Note: the PDK is modified. The flow below ran on ASAP7 with modified .lib files, in which the cells' delays, pin capacitances and power were randomly rescaled. The results are therefore not those of the original ASAP7. The other PDK files (.lef, .gds, wire RC) are unchanged.

<file path="src/rtl/bidir_pkg.sv">
// bidir_pkg
//   Shared types and constants for the bidir_pin sequencer.
//   - bidir_state_t : sequencer FSM states
//   - grant_t       : which requester class was granted most recently
//   - DIR_DRIVE / DIR_RELEASE : encodings of the bidir_pin.dir control
package bidir_pkg;

  typedef enum logic [2:0] {
    IDLE    = 3'd0,
    DRIVE   = 3'd1,
    TURN    = 3'd2,
    CAPTURE = 3'd3,
    RESP    = 3'd4
  } bidir_state_t;

  typedef enum logic {
    GNT_WR = 1'b0,
    GNT_RD = 1'b1
  } grant_t;

  localparam logic DIR_DRIVE   = 1'b1;
  localparam logic DIR_RELEASE = 1'b0;

  // Counters are 4 bits wide; TURN_CYCLES tops out at 15.
  localparam int CNT_W = 4;

  // Load value for a counter that must run for 'cycles' states
  // (the terminal-count compare fires on zero).
  function automatic logic [CNT_W-1:0] cnt_load(input int cycles);
    return CNT_W'(cycles - 1);
  endfunction

endpackage

</file>
<file path="src/rtl/bidir_sync.sv">
// bidir_sync
//   WIDTH-wide, STAGES-deep flop chain used to bring the asynchronous
//   pad input into the clk domain. Cleared asynchronously by rst_n.
// Ports:
//   clk   in  1      : clock
//   rst_n in  1      : asynchronous active-low clear
//   d     in  WIDTH  : asynchronous input
//   q     out WIDTH  : synchronised output (last stage)
module bidir_sync #(
  parameter int WIDTH  = 1,
  parameter int STAGES = 2
) (
  input  logic             clk,
  input  logic             rst_n,
  input  logic [WIDTH-1:0] d,
  output logic [WIDTH-1:0] q
);

  logic [STAGES-1:0][WIDTH-1:0] stg;

  always_ff @(posedge clk or negedge rst_n) begin
    if (!rst_n) begin
      stg <= '0;
    end else begin
      stg <= {stg[STAGES-2:0], d};
    end
  end

  assign q = stg[STAGES-1];

endmodule

</file>
<file path="src/rtl/bidir_pin_ctrl.sv">
// bidir_pin_ctrl
//   Sequencer for a bidir_pin pad instance. Arbitrates the pin bank
//   between a write requester and a read requester (round-robin on
//   contention), owns dir/data_out, inserts a released turnaround after
//   every drive burst and returns synchronised read data.
// Ports:
//   clk      in  1     : clock, rising edge
//   rst_n    in  1     : asynchronous active-low reset
//   wr_valid in  1     : write beat pending
//   wr_data  in  WIDTH : write beat value
//   wr_ready out 1     : beat accepted this cycle (combinational)
//   rd_req   in  1     : level read request
//   rd_valid out 1     : one-cycle read response strobe
//   rd_data  out WIDTH : synchronised pin value, held until next response
//   dir      out 1     : 1 = drive pin, 0 = release
//   data_out out WIDTH : value driven onto the pin
//   data_in  in  WIDTH : pin value, asynchronous to clk
//   busy     out 1     : high whenever the FSM is not in IDLE
//
// state   | meaning
// --------+-------------------------------------------------------------
// IDLE    | pin released; arbitrate between wr_valid and rd_req
// DRIVE   | dir=1, data_out = current beat; extend burst while writes flow
// TURN    | pin released for TURN_CYCLES cycles before any new grant
// CAPTURE | pin released; wait SYNC_STAGES cycles to flush the sync chain
// RESP    | rd_valid strobe, rd_data holds the sampled pin value
module bidir_pin_ctrl
  import bidir_pkg::*;
#(
  parameter int WIDTH       = 1,
  parameter int TURN_CYCLES = 2,
  parameter int SYNC_STAGES = 2
) (
  input  logic             clk,
  input  logic             rst_n,
  input  logic             wr_valid,
  input  logic [WIDTH-1:0] wr_data,
  output logic             wr_ready,
  input  logic             rd_req,
  output logic             rd_valid,
  output logic [WIDTH-1:0] rd_data,
  output logic             dir,
  output logic [WIDTH-1:0] data_out,
  input  logic [WIDTH-1:0] data_in,
  output logic             busy
);

  localparam logic [CNT_W-1:0] TURN_LOAD = cnt_load(TURN_CYCLES);
  localparam logic [CNT_W-1:0] SYNC_LOAD = cnt_load(SYNC_STAGES);

  bidir_state_t     state;
  grant_t           last_grant;
  logic [CNT_W-1:0] cnt;
  logic [WIDTH-1:0] sync_q;

  logic gnt_wr;
  logic gnt_rd;
  logic burst_go;
  logic cnt_done;

  bidir_sync #(
    .WIDTH  (WIDTH),
    .STAGES (SYNC_STAGES)
  ) u_sync (
    .clk   (clk),
    .rst_n (rst_n),
    .d     (data_in),
    .q     (sync_q)
  );

  // Round-robin: on contention the class not granted last wins.
  always_comb begin
    gnt_wr   = 1'b0;
    gnt_rd   = 1'b0;
    burst_go = 1'b0;
    if (state == IDLE) begin
      gnt_wr = wr_valid && (!rd_req || (last_grant == GNT_RD));
      gnt_rd = rd_req && !gnt_wr;
    end
    // A pending read ends the burst after the beat currently on the pin.
    if (state == DRIVE) begin
      burst_go = wr_valid && !rd_req;
    end
  end

  assign wr_ready = gnt_wr || burst_go;
  assign cnt_done = (cnt == '0);

  always_ff @(posedge clk or negedge rst_n) begin
    if (!rst_n) begin
      state      <= IDLE;
      last_grant <= GNT_RD;
      cnt        <= '0;
      dir        <= DIR_RELEASE;
      data_out   <= '0;
      rd_valid   <= 1'b0;
      rd_data    <= '0;
      busy       <= 1'b0;
    end else begin
      rd_valid <= 1'b0;
      case (state)
        IDLE: begin
          if (gnt_wr) begin
            state      <= DRIVE;
            last_grant <= GNT_WR;
            dir        <= DIR_DRIVE;
            data_out   <= wr_data;
            busy       <= 1'b1;
          end else if (gnt_rd) begin
            state      <= CAPTURE;
            last_grant <= GNT_RD;
            cnt        <= SYNC_LOAD;
            busy       <= 1'b1;
          end
        end

        DRIVE: begin
          if (burst_go) begin
            data_out <= wr_data;
          end else begin
            state    <= TURN;
            dir      <= DIR_RELEASE;
            data_out <= '0;
            cnt      <= TURN_LOAD;
          end
        end

        TURN: begin
          if (cnt_done) begin
            state <= IDLE;
            busy  <= 1'b0;
          end else begin
            cnt <= cnt - 1'b1;
          end
        end

        CAPTURE: begin
          // Entering RESP: the chain now only holds post-release samples.
          if (cnt_done) begin
            state    <= RESP;
            rd_valid <= 1'b1;
            rd_data  <= sync_q;
          end else begin
            cnt <= cnt - 1'b1;
          end
        end

        RESP: begin
          state <= IDLE;
          busy  <= 1'b0;
        end

        default: begin
          state    <= IDLE;
          dir      <= DIR_RELEASE;
          data_out <= '0;
          busy     <= 1'b0;
        end
      endcase
    end
  end

endmodule

</file>
<file path="config.mk">
export PLATFORM = asap7
export DESIGN_NAME = bidir_pin_ctrl
export DESIGN_NICKNAME = d
export VERILOG_FILES = /design/src/rtl/bidir_pkg.sv /design/src/rtl/bidir_sync.sv /design/src/rtl/bidir_pin_ctrl.sv
export SDC_FILE = /design/constraint.sdc
export NUM_CORES = 1
export LEC_CHECK = 0
export BUFFER_PORTS_ARGS = -buffer_cell BUFx2_ASAP7_75t_R
export CORE_UTILIZATION = 45
export CORNER = TC
export DETAILED_ROUTE_END_ITERATION = 6
export GPL_ROUTABILITY_DRIVEN = 0
export PLACE_DENSITY_LB_ADDON = 0.12
export RECOVER_POWER = 100
export SLEW_MARGIN = 30
export SYNTH_ARGS = -nofsm -noshare
export SYNTH_HDL_FRONTEND = slang
export SYNTH_HIERARCHICAL = 1
export SYNTH_MINIMUM_KEEP_SIZE = 0
export SYNTH_SLANG_ARGS = --single-unit
export TC_NLDM_LIB_FILES = /design/modified/asap7sc7p5t_AO_RVT_TT_nldm_211120.lib /design/modified/asap7sc7p5t_INVBUF_RVT_TT_nldm_220122.lib /design/modified/asap7sc7p5t_OA_RVT_TT_nldm_211120.lib /design/modified/asap7sc7p5t_SIMPLE_RVT_TT_nldm_211120.lib /design/modified/asap7sc7p5t_SEQ_RVT_TT_nldm_220123.lib
</file>
<file path="constraint.sdc">
# times in ps, capacitances in fF
create_clock -name clk -period 550 [get_ports clk]
set_input_delay 27.5 -clock clk [delete_from_list [all_inputs] [get_ports clk]]
set_output_delay 27.5 -clock clk [all_outputs]
set_load 1 [all_outputs]
</file>
<file path="asap7_excerpts/config.mk">
# From asap7/config.mk (excerpt)
# The design's config.mk overrides what is set with ?=.
export DONT_USE_CELLS          = *x1p*_ASAP7* *xp*_ASAP7*
export DONT_USE_CELLS          += SDF* ICG*
export IO_PLACER_H             ?= M4
export IO_PLACER_V             ?= M5
export MIN_ROUTING_LAYER       ?= M2
export MIN_CLK_ROUTING_LAYER   ?= M4
export MAX_ROUTING_LAYER       ?= M7
</file>
<file path="asap7_excerpts/tech.lef">
# From asap7/lef/asap7_tech_1x_201209.lef (excerpt)
LAYER M2
  TYPE ROUTING ;
  DIRECTION HORIZONTAL ;
  WIDTH 0.018 ;
  PITCH 0.045 0.036 ;
END M2
LAYER M3
  TYPE ROUTING ;
  DIRECTION VERTICAL ;
  PITCH 0.036 ;
  WIDTH 0.018 ;
END M3
LAYER M4
  TYPE ROUTING ;
  DIRECTION HORIZONTAL ;
  PITCH 0.048 ;
  WIDTH 0.024 ;
END M4
LAYER M5
  TYPE ROUTING ;
  DIRECTION VERTICAL ;
  PITCH 0.048 ;
  WIDTH 0.024 ;
END M5
LAYER M6
  TYPE ROUTING ;
  DIRECTION HORIZONTAL ;
  PITCH 0.064 ;
  WIDTH 0.032 ;
END M6
LAYER M7
  TYPE ROUTING ;
  DIRECTION VERTICAL ;
  PITCH 0.064 ;
  WIDTH 0.032 ;
  TYPE ROUTING ;
  DIRECTION VERTICAL ;
END M7
# From asap7/lef/asap7sc7p5t_28_R_1x_220121a.lef (excerpt)
SITE asap7sc7p5t
  CLASS CORE ;
  SIZE 0.054 BY 0.270 ;
END asap7sc7p5t
</file>
<file path="asap7_excerpts/setRC.tcl">
# From asap7/setRC.tcl (excerpt)
# kohm/um and fF/um, for estimates until the routed wires are extracted.
set_layer_rc -layer M2 -resistance 4.62311E-02 -capacitance 1.84542E-01
set_layer_rc -layer M3 -resistance 3.63251E-02 -capacitance 1.53955E-01
set_layer_rc -layer M4 -resistance 2.03083E-02 -capacitance 1.89434E-01
set_layer_rc -layer M5 -resistance 1.93005E-02 -capacitance 1.71593E-01
set_layer_rc -layer M6 -resistance 1.18619E-02 -capacitance 1.76146E-01
set_layer_rc -layer M7 -resistance 1.25311E-02 -capacitance 1.47030E-01
set_wire_rc -signal -resistance 3.23151E-02 -capacitance 1.73323E-01
set_wire_rc -clock -resistance 5.13971E-02 -capacitance 1.44549E-01
</file>
<file path="asap7_excerpts/modified/cells.lib">
/* modified .lib (not the original values) */
/* An excerpt, not the whole library; the values are the modified ones that the flow read. It holds,
   for a selection of cell families, the type with the most total area after synthesis of run 1.
   Some cells of the worst setup path after synthesis of run 1 are included. Delay tables are given
   for some arcs of that path, cut to the rows and columns near its slews and loads. Of an arc's
   conditions, only those that set its delay on the path are kept. The other tables are samples, cut
   to their first index points. Units and nominal conditions, the same in each file, are given once.
   Everything else is left out. */
/* /design/modified/asap7sc7p5t_AO_RVT_TT_nldm_211120.lib (modified) */
library (asap7sc7p5t_AO_RVT_TT_nldm_211120) {
  delay_model : table_lookup;
  capacitive_load_unit (1,ff);
  leakage_power_unit : "1pW";
  time_unit : "1ps";
  voltage_unit : "1V";
  nom_voltage : 0.7;
  lu_table_template (delay_template_7x7_x1) {
    variable_1 : input_net_transition;
    variable_2 : total_output_net_capacitance;
  }
  cell (AO21x1_ASAP7_75t_R) {
    area : 0.08748;
    leakage_power () {
      value : 258.439;
    }
    pin (Y) {
      direction : output;
      function : "(A1 * A2) + (B)";
    }
    pin (A1) {
      direction : input;
      capacitance : 0.533784;
    }
    pin (A2) {
      direction : input;
      capacitance : 0.547219;
    }
    pin (B) {
      direction : input;
      capacitance : 0.547908;
    }
  }
  cell (AO21x2_ASAP7_75t_R) {
    area : 0.10206;
    pin (Y) {
      direction : output;
      function : "(A1 * A2) + (B)";
      timing () {
        related_pin : "A2";
        timing_sense : positive_unate;
        timing_type : combinational;
        cell_fall (delay_template_7x7_x1) {
          index_1 ("5, 10, 20, 40");
          index_2 ("1.44, 2.88");
          values ( \
            "25.6536, 29.4108", \
            "27.2024, 30.9863", \
            "30.5228, 34.2933", \
            "37.0067, 40.7638" \
          );
        }
      }
    }
    pin (A1) {
      direction : input;
      capacitance : 0.534085;
    }
    pin (A2) {
      direction : input;
      capacitance : 0.548928;
    }
    pin (B) {
      direction : input;
      capacitance : 0.549548;
    }
  }
}
/* /design/modified/asap7sc7p5t_INVBUF_RVT_TT_nldm_220122.lib (modified) */
library (asap7sc7p5t_INVBUF_RVT_TT_nldm_211120) {
  lu_table_template (delay_template_7x7_x1) {
    variable_1 : input_net_transition;
    variable_2 : total_output_net_capacitance;
  }
  power_lut_template (power_template_7x7_x1) {
    variable_1 : input_transition_time;
    variable_2 : total_output_net_capacitance;
  }
  cell (BUFx6f_ASAP7_75t_R) {
    area : 0.1458;
    leakage_power () {
      value : 945.418;
    }
    pin (Y) {
      direction : output;
      function : "A";
      timing () {
        related_pin : "A";
        timing_sense : positive_unate;
        timing_type : combinational;
        cell_rise (delay_template_7x7_x1) {
          index_1 ("5, 10, 20");
          index_2 ("2.88, 5.76, 11.52");
          values ( \
            "12.3387, 14.3727, 17.9448", \
            "13.7927, 15.8226, 19.3998", \
            "16.5694, 18.591, 22.1534" \
          );
        }
      }
    }
    pin (A) {
      direction : input;
      capacitance : 1.0465;
    }
  }
  cell (INVx1_ASAP7_75t_R) {
    area : 0.04374;
    leakage_power () {
      value : 133.524;
    }
    pin (Y) {
      direction : output;
      function : "!A";
      timing () {
        related_pin : "A";
        timing_sense : negative_unate;
        timing_type : combinational;
        cell_rise (delay_template_7x7_x1) {
          index_1 ("5, 10, 20");
          index_2 ("0.72, 1.44");
          values ( \
            "6.14736, 8.75871", \
            "7.74243, 10.3382", \
            "10.3179, 13.5891" \
          );
        }
      }
      internal_power () {
        related_pin : "A";
        rise_power (power_template_7x7_x1) {
          index_1 ("5, 10");
          index_2 ("0.72, 1.44");
          values ( \
            "0.0936135, 0.0960629", \
            "0.0895025, 0.0918133" \
          );
        }
      }
    }
    pin (A) {
      direction : input;
      capacitance : 0.489743;
    }
  }
}
/* /design/modified/asap7sc7p5t_OA_RVT_TT_nldm_211120.lib (modified) */
library (asap7sc7p5t_OA_RVT_TT_nldm_211120) {
  lu_table_template (delay_template_7x7_x1) {
    variable_1 : input_net_transition;
    variable_2 : total_output_net_capacitance;
  }
  power_lut_template (power_template_7x7_x1) {
    variable_1 : input_transition_time;
    variable_2 : total_output_net_capacitance;
  }
  cell (OAI21x1_ASAP7_75t_R) {
    area : 0.11664;
    leakage_power () {
      value : 275.967;
    }
    pin (Y) {
      direction : output;
      function : "(!A1 * !A2) + (!B)";
      timing () {
        related_pin : "B";
        timing_sense : negative_unate;
        timing_type : combinational;
        when : "(!A1 * A2)";
        cell_rise (delay_template_7x7_x1) {
          index_1 ("5, 10");
          index_2 ("0.72, 1.44, 2.88");
          values ( \
            "5.35416, 6.71729, 9.4256", \
            "6.9183, 8.39509, 11.0485" \
          );
        }
      }
      internal_power () {
        related_pin : "B";
        when : "(!A1 * A2)";
        rise_power (power_template_7x7_x1) {
          index_1 ("5, 10");
          index_2 ("0.72, 1.44, 2.88");
          values ( \
            "0.41822, 0.422712, 0.429929", \
            "0.406038, 0.414173, 0.41713" \
          );
        }
      }
    }
    pin (A1) {
      direction : input;
      capacitance : 1.01228;
    }
    pin (A2) {
      direction : input;
      capacitance : 0.866772;
    }
    pin (B) {
      direction : input;
      capacitance : 1.13813;
    }
  }
}
/* /design/modified/asap7sc7p5t_SIMPLE_RVT_TT_nldm_211120.lib (modified) */
library (asap7sc7p5t_SIMPLE_RVT_TT_nldm_211120) {
  lu_table_template (delay_template_7x7_x1) {
    variable_1 : input_net_transition;
    variable_2 : total_output_net_capacitance;
  }
  cell (AND2x2_ASAP7_75t_R) {
    area : 0.08748;
    leakage_power () {
      value : 320.542;
    }
    pin (Y) {
      direction : output;
      function : "(A * B)";
    }
    pin (A) {
      direction : input;
      capacitance : 0.43016;
    }
    pin (B) {
      direction : input;
      capacitance : 0.468427;
    }
  }
  cell (AND4x2_ASAP7_75t_R) {
    area : 0.11664;
    pin (Y) {
      direction : output;
      function : "(A * B * C * D)";
      timing () {
        related_pin : "D";
        timing_sense : positive_unate;
        timing_type : combinational;
        cell_fall (delay_template_7x7_x1) {
          index_1 ("20, 40, 80, 160");
          index_2 ("2.88, 5.76");
          values ( \
            "22.6406, 27.0045", \
            "28.2447, 32.7268", \
            "36.156, 40.7308", \
            "47.198, 52.0104" \
          );
        }
      }
    }
    pin (A) {
      direction : input;
      capacitance : 0.528751;
    }
    pin (B) {
      direction : input;
      capacitance : 0.490528;
    }
    pin (C) {
      direction : input;
      capacitance : 0.488328;
    }
    pin (D) {
      direction : input;
      capacitance : 0.503576;
    }
  }
  cell (NAND2x1_ASAP7_75t_R) {
    area : 0.08748;
    leakage_power () {
      value : 259.109;
    }
    pin (Y) {
      direction : output;
      function : "(!A) + (!B)";
      timing () {
        related_pin : "A";
        timing_sense : negative_unate;
        timing_type : combinational;
        cell_rise (delay_template_7x7_x1) {
          index_1 ("5, 10");
          index_2 ("0.72, 1.44, 2.88");
          values ( \
            "11.1035, 14.2752, 20.4614", \
            "12.939, 16.2148, 22.3803" \
          );
        }
      }
    }
    pin (A) {
      direction : input;
      capacitance : 0.871361;
    }
    pin (B) {
      direction : input;
      capacitance : 0.871491;
    }
  }
  cell (NOR2x1_ASAP7_75t_R) {
    area : 0.08748;
    leakage_power () {
      value : 189.565;
    }
    pin (Y) {
      direction : output;
      function : "(!A * !B)";
      timing () {
        related_pin : "A";
        timing_sense : negative_unate;
        timing_type : combinational;
        cell_rise (delay_template_7x7_x1) {
          index_1 ("5, 10, 20");
          index_2 ("0.72, 1.44");
          values ( \
            "11.2054, 14.5927", \
            "13.0207, 16.4348", \
            "15.903, 19.702" \
          );
        }
      }
    }
    pin (A) {
      direction : input;
      capacitance : 0.761034;
    }
    pin (B) {
      direction : input;
      capacitance : 0.773057;
    }
  }
  cell (OR3x1_ASAP7_75t_R) {
    area : 0.08748;
    leakage_power () {
      value : 283.517;
    }
    pin (Y) {
      direction : output;
      function : "(A) + (B) + (C)";
      timing () {
        related_pin : "C";
        timing_sense : positive_unate;
        timing_type : combinational;
        cell_fall (delay_template_7x7_x1) {
          index_1 ("5, 10, 20");
          index_2 ("1.44, 2.88, 5.76");
          values ( \
            "30.5896, 36.353, 46.3369", \
            "31.6907, 37.4624, 47.417", \
            "33.7117, 39.4595, 49.4466" \
          );
        }
      }
    }
    pin (A) {
      direction : input;
      capacitance : 0.597424;
    }
    pin (B) {
      direction : input;
      capacitance : 0.558593;
    }
    pin (C) {
      direction : input;
      capacitance : 0.558881;
    }
  }
  cell (TIEHIx1_ASAP7_75t_R) {
    area : 0.04374;
    leakage_power () {
      value : 1.23633;
    }
    pin (H) {
      direction : output;
      function : "1";
    }
  }
}
/* /design/modified/asap7sc7p5t_SEQ_RVT_TT_nldm_220123.lib (modified) */
library (asap7sc7p5t_SEQ_RVT_TT_nldm_220123) {
  lu_table_template (delay_template_7x7) {
    variable_1 : input_net_transition;
    variable_2 : total_output_net_capacitance;
  }
  power_lut_template (passive_power_template_7x1) {
    variable_1 : input_transition_time;
  }
  cell (DFFASRHQNx1_ASAP7_75t_R) {
    area : 0.37908;
    leakage_power () {
      value : 522.285;
    }
    pin (QN) {
      direction : output;
      function : "IQN";
      timing () {
        related_pin : "CLK";
        timing_sense : non_unate;
        timing_type : rising_edge;
        cell_fall (delay_template_7x7) {
          index_1 ("5, 10");
          index_2 ("2.88, 5.76");
          values ( \
            "79.315, 95.1615", \
            "81.3556, 97.2019" \
          );
        }
      }
    }
    pin (CLK) {
      direction : input;
      capacitance : 0.486044;
      internal_power () {
        when : "(!D * !RESETN * !SETN * !QN)";
        rise_power (passive_power_template_7x1) {
          index_1 ("5, 10");
          values ( \
            "0.218951, 0.216569" \
          );
        }
      }
    }
    pin (D) {
      direction : input;
      capacitance : 0.589763;
    }
    pin (RESETN) {
      direction : input;
      capacitance : 0.776779;
    }
    pin (SETN) {
      direction : input;
      capacitance : 1.13342;
    }
    ff (IQN,IQNN) {
      clear : "!SETN";
      clocked_on : "CLK";
      next_state : "!D";
      preset : "!RESETN";
    }
  }
}
</file>
Results with the modified .lib:
# ---- Yosys cells after proc, flatten, opt, wreduce, memory -nomap -nowiden
# Index checks and enable logic that the tools add are counted.
dict set report op_classes {
  addsub 1
  n_mul 0
  div_mod_pow 0
  magnitude_cmp 0
  n_eq_ne 12
  shift 0
  n_mux 27
  bitwise_logic 2
  n_reduce_logical 21
}
# op n
set op_table {}
lappend op_table {{4-bit two-way mux} 4}
lappend op_table {{3-bit two-way mux} 5}
lappend op_table {{2-bit inequality test (second input constant)} 7}
lappend op_table {{1-bit two-way mux} 13}
lappend op_table {{3-bit case mux with 4 select lines} 1}
lappend op_table {{4-bit case mux with 3 select lines} 1}
lappend op_table {{1-bit case mux with 3 select lines} 3}
lappend op_table {{3-bit by 2-bit == test with 1-bit output (second input constant)} 2}
lappend op_table {{2-bit AND reduction} 3}
lappend op_table {{3-bit AND reduction} 2}
lappend op_table {{5-bit AND reduction} 1}
lappend op_table {{4-bit logical NOT} 1}
lappend op_table {{4-bit AND reduction} 1}
lappend op_table {{2-bit OR reduction} 2}
lappend op_table {{4-bit by 1-bit subtractor with 4-bit output (second input constant)} 1}
lappend op_table {{3-bit by 1-bit == test with 1-bit output (second input constant)} 1}
lappend op_table {{3-bit == test (second input constant)} 1}
lappend op_table {{1-bit logical AND} 3}
lappend op_table {{3-bit logical NOT} 1}
lappend op_table {{3-bit inequality test (second input constant)} 1}
lappend op_table {{3-bit nonzero test} 1}
lappend op_table {{3-bit OR reduction} 1}
lappend op_table {{1-bit logical NOT} 2}
lappend op_table {{1-bit logical OR} 2}
lappend op_table {{other kinds (2)} 3}
dict set report word_totals {
  register_bits 15
  latch_bits 0
  ramBits 0
  romBits 0
  output_inout_bits 6
  memories 0
}

# ---- Logic depth before layout (Yosys ltp)
# Gate-level depths: netlist of run 1.
dict set report depth {
  ltp_word 9
  mapped_depth 6
}

# ---- Modules after synthesis
# The synthesis of run 1 kept the hierarchy.
# module instances cells_each area_per_inst_um2 seq_area_each_um2
set modules_own_cells {}
lappend modules_own_cells {bidir_pin_ctrl 1 76 10.643 4.928}
lappend modules_own_cells {bidir_sync 1 5 0.948 0.758}

# ---- Worst setup path before layout of run 1
# OpenSTA, ideal clock, no wires.
dict set report synth_timing {
  path_type {register to register}
  startpoint {register cnt[1]}
  endpoint {register cnt[1]}
  setup_time_ps 33.6
  t_arrival_ps 199.4
  slack_ps 317.0
  path_stages_with_launch 6
  path_buffers 0
  path_cell_list {DFFASRHQNx1 AND4x2 AO21x2 OR3x1 AND2x2 OAI21x1}
}
dict set report synth_via {
  elab_chain_len 3
  elab_cells_between_ends 6
  classes_between {add/sub: 1; eq/ne: 1; mux: 2; reduce/logical: 2}
}
# element line_no
set synth_rtl {}
lappend synth_rtl {{start: declaration} bidir_pin_ctrl.sv:53} ;# logic [CNT_W-1:0] cnt;
lappend synth_rtl {{start signal: assignment} bidir_pin_ctrl.sv:133} ;# cnt <= cnt - 1'b1;
lappend synth_rtl {{start signal: assignment} bidir_pin_ctrl.sv:144} ;# cnt <= cnt - 1'b1;
lappend synth_rtl {{4-bit by 1-bit subtractor with 4-bit output or 4-bit logical NOT (tied branches)} {bidir_pin_ctrl.sv:133, bidir_pin_ctrl.sv:144, bidir_pin_ctrl.sv:87}}
lappend synth_rtl {{4-bit two-way mux or 2-bit inequality test (tied branches)} --}
lappend synth_rtl {{4-bit case mux with 3 select lines or 5-bit AND reduction (tied branches)} --}
# Several ways; a longest one is shown, not always the timed one. The select of a mux whose other input is x is not followed.
# A chain may end at the register's enable or synchronous reset.

# ---- Final worst setup path of run 1
dict set report layout_timing {
  startpoint {register state[1]}
  endpoint {output port wr_ready}
}
dict set report layout_via {
  elab_chain_len 3
  elab_cells_between_ends 5
  classes_between {eq/ne: 1; mux: 2; reduce/logical: 2}
}
# element line_no
set layout_rtl {}
lappend layout_rtl {{start: declaration} bidir_pin_ctrl.sv:51} ;# bidir_state_t state;
lappend layout_rtl {{start signal: assignment} bidir_pin_ctrl.sv:91} ;# state <= IDLE;
lappend layout_rtl {{start signal: assignment} bidir_pin_ctrl.sv:104} ;# state <= DRIVE;
lappend layout_rtl {{start signal: assignment} bidir_pin_ctrl.sv:110} ;# state <= CAPTURE;
lappend layout_rtl {{3-bit by 1-bit == test with 1-bit output or 3-bit logical NOT (tied branches)} {bidir_pin_ctrl.sv:81, bidir_pin_ctrl.sv:76}}
lappend layout_rtl {{1-bit two-way mux (on tied branches)} {bidir_pin_ctrl.sv:81, bidir_pin_ctrl.sv:76}}
lappend layout_rtl {{1-bit logical OR *} bidir_pin_ctrl.sv:86} ;# assign wr_ready = gnt_wr || burst_go;
lappend layout_rtl {{end: declaration} bidir_pin_ctrl.sv:38} ;# output logic wr_ready,
# Every way passes the cells marked *; elsewhere a longest branch is shown, timed or not.

# ---- Cells and area after synthesis of run 1, for the excerpt's cell types
# cell n total_area_um2
set synth_cell_usage {}
lappend synth_cell_usage {DFFASRHQNx1 15 5.686}
lappend synth_cell_usage {OAI21x1 5 0.583}
lappend synth_cell_usage {INVx1 12 0.525}
lappend synth_cell_usage {AO21x1 5 0.437}
lappend synth_cell_usage {AND2x2 4 0.350}
lappend synth_cell_usage {OR3x1 4 0.350}
lappend synth_cell_usage {NAND2x1 3 0.262}
lappend synth_cell_usage {NOR2x1 3 0.262}
lappend synth_cell_usage {BUFx6f 1 0.146}
lappend synth_cell_usage {AND4x2 1 0.117}
lappend synth_cell_usage {AO21x2 1 0.102}
lappend synth_cell_usage {TIEHIx1 2 0.087}
lappend synth_cell_usage {{other types (13)} 25 2.683}
lappend synth_cell_usage {{all cells} 81 11.591}

# ---- Worst setup path after synthesis of run 1, arc by arc
# OpenSTA, ideal clock, no wires.
dict set report synth_launch {
  path_type {register to register}
  launch_clk_at_ps 0.0
}
# cell arc edge_in_out input_slew_ps fanout load_fF arc_delay_ps out_arrival_ps
set synth_path_arcs {}
lappend synth_path_arcs {DFFASRHQNx1 {CLK -> QN} {rise -> fall} 0.0 5 3.40 80.1 80.1}
lappend synth_path_arcs {AND4x2 {D -> Y} {fall -> fall} 48.9 5 2.93 30.1 110.2}
lappend synth_path_arcs {AO21x2 {A2 -> Y} {fall -> fall} 12.5 3 2.20 30.0 140.3}
lappend synth_path_arcs {OR3x1 {C -> Y} {fall -> fall} 15.2 2 1.58 33.3 173.5}
lappend synth_path_arcs {AND2x2 {A -> Y} {fall -> fall} 17.3 1 1.14 20.0 193.5}
lappend synth_path_arcs {OAI21x1 {B -> Y} {fall -> rise} 7.6 1 0.59 5.9 199.4}
dict set report synth_capture {
  t_arrival_ps 199.4
  required_time_ps 516.4
  slack_ps 317.0
}

Results with the modified .lib:
==> results of run 1 <==
==> how the worst min path moves through the flow <==
stage                     cells after the start  slack [ps]                 endpoint  start
final                                         4           5   last_grant$_DFFE_PN1P_  rst_n
after global routing                          4           4   last_grant$_DFFE_PN1P_  rst_n
after CTS                                     4           4   last_grant$_DFFE_PN1P_  rst_n
after detailed placement                      1          28  u_sync/stg[0]$_DFF_PN0_  rst_n
after global placement                        1          28  u_sync/stg[0]$_DFF_PN0_  rst_n
after floorplan                               0          -4   last_grant$_DFFE_PN1P_  rst_n
==> cell type report <==
class                      instances  area, um2
clock buffer                       3      0.219
clock inverter                     1     0.0729
fill                             147       10.1
inverter                          15      0.744
multi-input combinational         45       4.62
sequential                        15       5.69
tap                               36       1.05
tie                               15      0.656
timing repair buffer              17       1.24
==> synthesized netlist by cell type, drive strengths merged <==
| library cell | count |
|---|---|
| AND2 | 4 |
| AND3 | 4 |
| AND4 | 2 |
| AO21 | 6 |
| AO22 | 1 |
| AOI21 | 3 |
| AOI211 | 1 |
| AOI22 | 2 |
| BUF | 4 |
| DFFASRHQN | 15 |
| INV | 15 |
| NAND2 | 3 |
| NOR2 | 3 |
| OA21 | 4 |
| OA211 | 2 |
| OA22 | 1 |
| OAI21 | 5 |
| OR3 | 4 |
| TIEHI | 2 |
==> through the flow <==
stage,cells,worst slack (ps),power (mW)
2_1_floorplan,94,317,0.113
3_3_place_gp,137,312,0.121
3_5_place_dp,137,308,0.121
4_1_cts,147,288,0.141
5_1_grt,147,279,0.146
6_report,147,289,0.139
==> per-layer routing <==
| layer | global-route usage | up-vias | share of wire |
|---|---|---|---|
| M7 | 0 | - | 0 |
| M6 | 0 | 0 | 0 |
| M5 | 0.0273 | 0 | 0.040 |
| M4 | 0.0175 | 9 | 0.073 |
| M3 | 0.0931 | 35 | 0.50 |
| M2 | 0.104 | 424 | 0.38 |
| M1 | - | 310 | - |
==> what timing repair did <==
action                     CTS  global route
hold buffers                 6             0
setup endpoints to repair    0             0
resized for setup            0             0
hold endpoints to repair    16             0
==> logic make-up after synthesis <==
kind of cell | Yosys count | synth area share
buffers and inverters | 19 | 0.101
and+or+nand+nor | 20 | 0.155
AOI/OAI and AO/OA | 25 | 0.247
other | 2 | 0.00755
DFF | 15 | 0.491
==> critical path, delay by kind of cell, from the launching register on <==
kind                   cells  cell delay, ps
DFF                        1             100
and+or+nand+nor            1              40
buffers and inverters      1              19
AOI/OAI and AO/OA          2              37
==> power by group through the flow <==
stage	combinational (mW)	clock (mW)	sequential, mW
after CTS	0.0684	0.0193	0.0531
after global placement	0.0672	0	0.0535
final	0.0672	0.0186	0.0531
after global routing	0.0712	0.0201	0.0544
after floorplan	0.0653	0	0.0475
after detailed placement	0.0674	0	0.0539
==> impl_metrics.ini, run 1 <==
[setup_path]
start_kind = register
path_class = reg2out
worst-r2r-setup-slack_ps = 309
ff2ff_path_depth = 5
crit_path_start = state[1]$_DFFE_PN0P_
critical_path_required_ps = 523
slowest_stage = DFFASRHQNx1
timing.rr.start = cnt[1]$_DFFE_PN0P_
crit_fanout = 9
cpPeakStageDelay_ps = 100
endpoint = wr_ready
crit_chain = AND2x2 > OAI21x1 > AOI211x1 > BUFx2
r2r_end = cnt[1]$_DFFE_PN0P_
worstSetupEndpointType = primary output
worst-endpoint-arrival_ps = 233

[routing]
num_vias = 778
wl_per_cell_um = 1.20
wl_m4_um = 13
m2_length_um = 67
drtIter0Drc = 16
wl_um = 177
ant_nets = 0
wl_m3_um = 88
drtPass1Iterations = 2
drc = 0
detail_route.vias_per_cell = 5.29

[sta]
slew_headroom = 0.643
max_freq_mhz = 3840
setup_tns_ps = 0
min_period_ps = 261
finalHoldViolations = 0
setup_viol = 0
finalCritPeriodShare = 0.474
rsz0062_at_grt = no
tightest_slew_ps = 114
worst_hold_slack_ps = 4.93
drv_slew = 0
finClkSkew_ps = 3.30

[grt]
grt_pass1_vias = 764
overflow = 0
grt_max_degree = 15
grt_pass1_wl_um = 311
track_usage = 0.0491

[power_and_ir_drop]
power_frac_comb = 0.484
seqPwrFrac = 0.382
vdd_drop_max_mv = 3.53
internal_power_mw = 0.0818
clockPowerShare = 0.134
power.switching_mw = 0.0570
power.share.switching = 0.410
leakagePower_nw = 18.3
power_density_nw_per_um2 = 9720

[cells_and_area]
diodes = 0
top_register = cnt
largest_reg_flops = 4
layout_common_cells = BUFx2, DFFASRHQNx1, TIEHIx1
reg_top3 = cnt x4, state x3
layout.nets = 118
layout_commonest_cell = BUFx2
fin_util = 0.585
drive_gt1_frac = 0.315
area_growth_pct = 23.3
stdcell_area_um2 = 14.3

[placement]
hpwl_um = 134
place_area_um2 = 13.6
portBuffers = 11

[clocking]
cts_max_level = 1
cts_buffers = 3
cts_max_path_buffers = 2
clkTransAtPathRegs_ps = 24
root_buffer = BUFx2
clkLatencyLatePin_ps = 36
clkSinkCount = 15
cts_tree = built
postCtsSetupRepairBufs = 0

[floorplan]
design.portCount = 12
rows = 18
die_h_um = 7.08
die-area_um2 = 50.1
core_um2 = 24.4
initial_core_util = 0.475
die_w_um = 7.08

[status]
status = completed

[synth]
synthCells = 81
yosys-top-cells-area = DFFASRHQNx1, OAI21x1, INVx1, AO21x1, OA21x2
yosysTopAreaCell = DFFASRHQNx1
syn_area_um2 = 11.6
ys_warn_count = 33
ys_seq_area_frac = 0.491
syn_avg_cell_area_um2 = 0.143
yosysTopAreaCellShare = 0.491
synth_cell_types = 25
ys_seq_elements = 15

[run]
max_cap_violations = 0

[min_path]
hold_path_class = in2async
No activity file was read; power rests on OpenSTA's default activity.
==> run 2: changes to the inputs <==
Clock period 550 ps to 250 ps, I/O delays scaled along.
Results with the modified .lib:
==> run 2 against run 1 <==
Worst hold slack lost 2.4 ps; sequential share of layout area decreased by 1.5 points; highest routed layer unchanged; first-iteration DRC count up 31%; clock-buffer cell count unchanged; total power rose by 140%; wire length is 3.4% higher; sequential cell count did not move.
==> impl_metrics.ini, run 2 (synthesis gave the netlist of run 1 again) <==
[status]
status = completed

[power_and_ir_drop]
vdd_drop_max_mv = 8.26
power_mw = 0.328
power.switching_mw = 0.128
power_density_nw_per_um2 = 22100
power_frac_comb = 0.574
power.share.switching = 0.392
leakagePower_nw = 19.9
clockPowerShare = 0.119
seqPwrFrac = 0.307
internal_power_mw = 0.199

[setup_path]
slowest_stage = DFFASRHQNx1
worst-endpoint-arrival_ps = 219
crit_chain = BUFx2 > OAI21x1 > AOI211x1 > BUFx2
crit_fanout = 7
critical_path_required_ps = 238
critical-path-top-delay-family = flip-flops
path_class = reg2out
start_kind = register
cpPeakStageDelay_ps = 93
worstSetupEndpointType = primary output
crit_buf_inv = 2
cp_common_cell = BUFx2

[cells_and_area]
fin_util = 0.608
largest_reg_flops = 4
stdcell_area_um2 = 14.8
layout.nets = 125
layout_commonest_cell = BUFx2
diodes = 0
drive_gt1_frac = 0.347
final_cells = 154
reg_top3 = cnt x4, state x3
area_growth_pct = 28.1
layout_common_cells = BUFx2, DFFASRHQNx1, TIEHIx1
top_register = cnt

[grt]
track_usage = 0.0510
overflow = 0
grt_max_degree = 16
grt_pass1_wl_um = 323
grt_pass1_vias = 767

[clocking]
cts_max_level = 1
cts_resized = 0
cts_max_path_buffers = 2
clkSinkCount = 15
cts_buffers = 3
cts_tree = built
clkTransAtPathRegs_ps = 23
clkLatencyLatePin_ps = 35
root_buffer = BUFx2

[sta]
setup_viol = 0
tightest_slew_ps = 61.8
drv_slew = 0
finalHoldViolations = 0
finClkSkew_ps = 2.55
finalCritPeriodShare = 0.925
min_period_ps = 231
slew_headroom = 0.807
worst_slack_ps = 18.8
setup_tns_ps = 0
max_freq_mhz = 4330
worst_hold_slack_ps = 2.49
rsz0062_at_grt = no

[routing]
wl_per_cell_um = 1.19
wl_um = 183
num_vias = 811
drtPass1Iterations = 2
drtIter0Drc = 21
detail_route.vias_per_cell = 5.27
drc = 0
ant_nets = 0

[floorplan]
die_w_um = 7.08
rows = 18
initial_core_util = 0.475
die-area_um2 = 50.1
die_h_um = 7.08
design.portCount = 12
core_um2 = 24.4

[placement]
hpwl_um = 138
post-place-ws_ps = 24.5
dp.cells = 144
place_area_um2 = 14.2
portBuffers = 11

[min_path]
hold_path_class = in2reg

[run]
max_cap_violations = 0
## run 2: cell count changes in the layout (fill, tap and decap cells not counted)
cell | previous run | this run
BUFx3 | 0 | 5
BUFx2 | 20 | 22
INVx3 | 4 | 3
INVx1 | 12 | 13
## run 2: cell type report
type                       count  area, um2
clock inverter                 1     0.0437
inverter                      15      0.744
multi-input combinational     45       4.62
tie                           15      0.656
clock buffer                   3      0.219
tap                           36       1.05
fill                         151       9.56
timing repair buffer          24       1.82
sequential                    15       5.69
## run 2: worst min-delay path: stages
cell and delay, ps:
BUFx2 15, AND3x1 21, OAI21x1 8
## run 2: per-layer routing
| metal | share of wire | GRT usage | routed length (um) |
|---|---|---|---|
| M7 | 0 | 0 | 0 |
| M4 | 0.049 | 0.0150 | 9 |
| M2 | 0.40 | 0.110 | 74 |
| M3 | 0.49 | 0.0963 | 89 |
| M6 | 0 | 0 | 0 |
| M5 | 0.049 | 0.0299 | 9 |
## run 2: final timing paths
check | startpoint | endpoint | slack [ps] | cells after the start
worst max-delay path | state[0]$_DFFE_PN0P_ | wr_ready | 19 | 4
worst min-delay path | wr_valid | last_grant$_DFFE_PN1P_ | 2 | 3
worst max register to register | cnt[3]$_DFFE_PN0P_ | cnt[1]$_DFFE_PN0P_ | 21 | 5
worst min register to register | u_sync/stg[0]$_DFF_PN0_ | u_sync/q$_DFF_PN0_ | 57 | 1
max in group asynchronous | rst_n | last_grant$_DFFE_PN1P_ | 200 | 4
min in group asynchronous | rst_n | u_sync/stg[0]$_DFF_PN0_ | 5 | 4
## run 2: power groups by stage
stage | Sequential (mW) | Combinational [mW] | Clock, mW
finish | 0.101 | 0.188 | 0.0390
global route | 0.103 | 0.197 | 0.0420
CTS | 0.101 | 0.192 | 0.0401
detailed placement | 0.103 | 0.189 | 0
global placement | 0.103 | 0.188 | 0
floorplan | 0.104 | 0.144 | 0
## run 2: what timing repair did
item,in CTS,in global routing
hold endpoints to repair,16,0
hold buffers,6,0
setup buffers,0,0
==> run 3: changes to the inputs <==
Settings changed: CORE_UTILIZATION 45 to 56.
Results with the modified .lib:
==> run 3 against run 2 <==
Sequential power about the same; worst setup slack got worse by 3.3 ps; core utilization increased by 15 points; register-to-register slack got worse by 6 ps.
==> impl_metrics.ini, run 3 (synthesis gave the netlist of run 1 again) <==
[clocking]
cts_tree = built
holdBufCountCts = 6
clkTransAtPathRegs_ps = 23
clkLatencyLatePin_ps = 36
clkSinkCount = 15
cts_resized = 0
cts_buffers = 3
root_buffer = BUFx2
cts_max_level = 1
postCtsSetupRepairBufs = 0
cts_max_path_buffers = 2

[setup_path]
timing.rr.start = cnt[3]$_DFFE_PN0P_
path_class = reg2reg
worstSetupEndpointType = register
worst-endpoint-arrival_ps = 250
crit_buf_inv = 0
start_kind = register
ff2ff_path_depth = 5
crit_chain = AND4x1 > AO21x1 > OR3x1 > AND2x2 > OAI21x1
crit_fanout = 5
cpPeakStageDelay_ps = 84
slowest_stage = DFFASRHQNx1
worst-r2r-setup-slack_ps = 15
critical_path_required_ps = 266
critical-path-top-delay-family = simple AND/OR/NAND/NOR gates
r2r_end = cnt[1]$_DFFE_PN0P_

[sta]
drv_slew = 0
setup_viol = 0
setup_tns_ps = 0
finClkSkew_ps = 2.71
finalHoldViolations = 0
finalCritPeriodShare = 0.938
max_freq_mhz = 4260
rsz0062_at_grt = no
min_period_ps = 235
slew_headroom = 0.794
worst_slack_ps = 15.5
tightest_slew_ps = 66.0

[cells_and_area]
nFillCells = 112
layout_commonest_cell = BUFx2
layout.nets = 125
fin_util = 0.763
diodes = 0
top_register = cnt
area_growth_pct = 27.4
reg_top3 = cnt x4, state x3
largest_reg_flops = 4
drive_gt1_frac = 0.356
multiInputGateArea_um2 = 4.62
layout_common_cells = BUFx2, DFFASRHQNx1, TIEHIx1
ff_latch_area_um2 = 5.69

[grt]
track_usage = 0.0602
grt_pass1_wl_um = 323
grt_pass1_vias = 802
grt_max_degree = 16
overflow = 0

[floorplan]
rows = 16
die_w_um = 6.55
design.portCount = 12
die_h_um = 6.55
initial_core_util = 0.599
die-area_um2 = 42.9
core_um2 = 19.4

[routing]
drtPass1Iterations = 2
drc = 0
drtIter0Drc = 17
wl_per_cell_um = 1.23
ant_nets = 0
wl_um = 184
detail_route.vias_per_cell = 5.43
num_vias = 815

[min_path]
hold_path_class = in2reg
whs_endpoint = last_grant$_DFFE_PN1P_
hp-start = rd_req
whs_path_depth = 4

[power_and_ir_drop]
power_density_nw_per_um2 = 22500
leakagePower_nw = 20.2
vdd_drop_max_mv = 7.08

[placement]
post-place-ws_ps = 22.2
portBuffers = 11
hpwl_um = 142

[run]
max_cap_violations = 0

[status]
status = completed
-- run 3: cell types whose count changed in the layout (fill, tap and decap cells not counted) --
cell,change
BUFx2,-1
BUFx3,+1
INVx3,+1
INVx1,-1
-- run 3: area by class of cell --
cell class | count | area share
Sequential cell | 15 | 0.385
Multi-Input combinational cell | 45 | 0.313
Timing Repair Buffer | 24 | 0.124
Tap cell | 32 | 0.0632
Inverter | 15 | 0.0503
Tie cell | 15 | 0.0444
Clock buffer | 3 | 0.0148
Clock inverter | 1 | 0.00494
-- run 3: layer usage --
metal,global-route usage,wire length [um],up-vias
M7,0,0,-
M6,0,0,0
M5,0.0297,6,0
M4,0.0200,12,10
M3,0.124,98,31
M2,0.121,66,450
M1,-,-,324
-- run 3: stage by stage --
step / hold slack (ps) / area, um2 / total power [mW] / cells
final: 1.22 / 14.8 / 0.332 / 150
after global routing: 0.0136 / 14.8 / 0.345 / 150
after CTS: 0.834 / 14.8 / 0.335 / 150
after detailed placement: 11.6 / 14.1 / 0.292 / 140
after global placement: 11.9 / 14.1 / 0.289 / 140
after floorplan: -19.0 / 12.2 / 0.248 / 94
-- run 3: worst max path at each step --
stage	start	to	slack, ps	cells after the start
global route	state[0]$_DFFE_PN0P_	wr_ready	7	4
finish	cnt[3]$_DFFE_PN0P_	cnt[1]$_DFFE_PN0P_	15	5
detailed placement	cnt[3]$_DFFE_PN0P_	cnt[1]$_DFFE_PN0P_	22	5
floorplan	cnt[1]$_DFFE_PN0P_	cnt[1]$_DFFE_PN0P_	17	5
CTS	state[0]$_DFFE_PN0P_	wr_ready	21	4
global placement	cnt[3]$_DFFE_PN0P_	cnt[1]$_DFFE_PN0P_	29	5
-- run 3: worst reg2reg max path: stages, from the launching register on --
cell and delay, ps:
DFFASRHQNx1 84, AND4x1 31, AO21x1 35, OR3x1 37, AND2x2 21, OAI21x1 6
-- run 3: power breakdown --
group          switching (mW)  total [mW]  leakage, nW  internal (mW)
Sequential             0.0175       0.100         4.59         0.0825
Combinational          0.0902       0.191         14.9          0.101
Clock                  0.0233      0.0408        0.673         0.0175
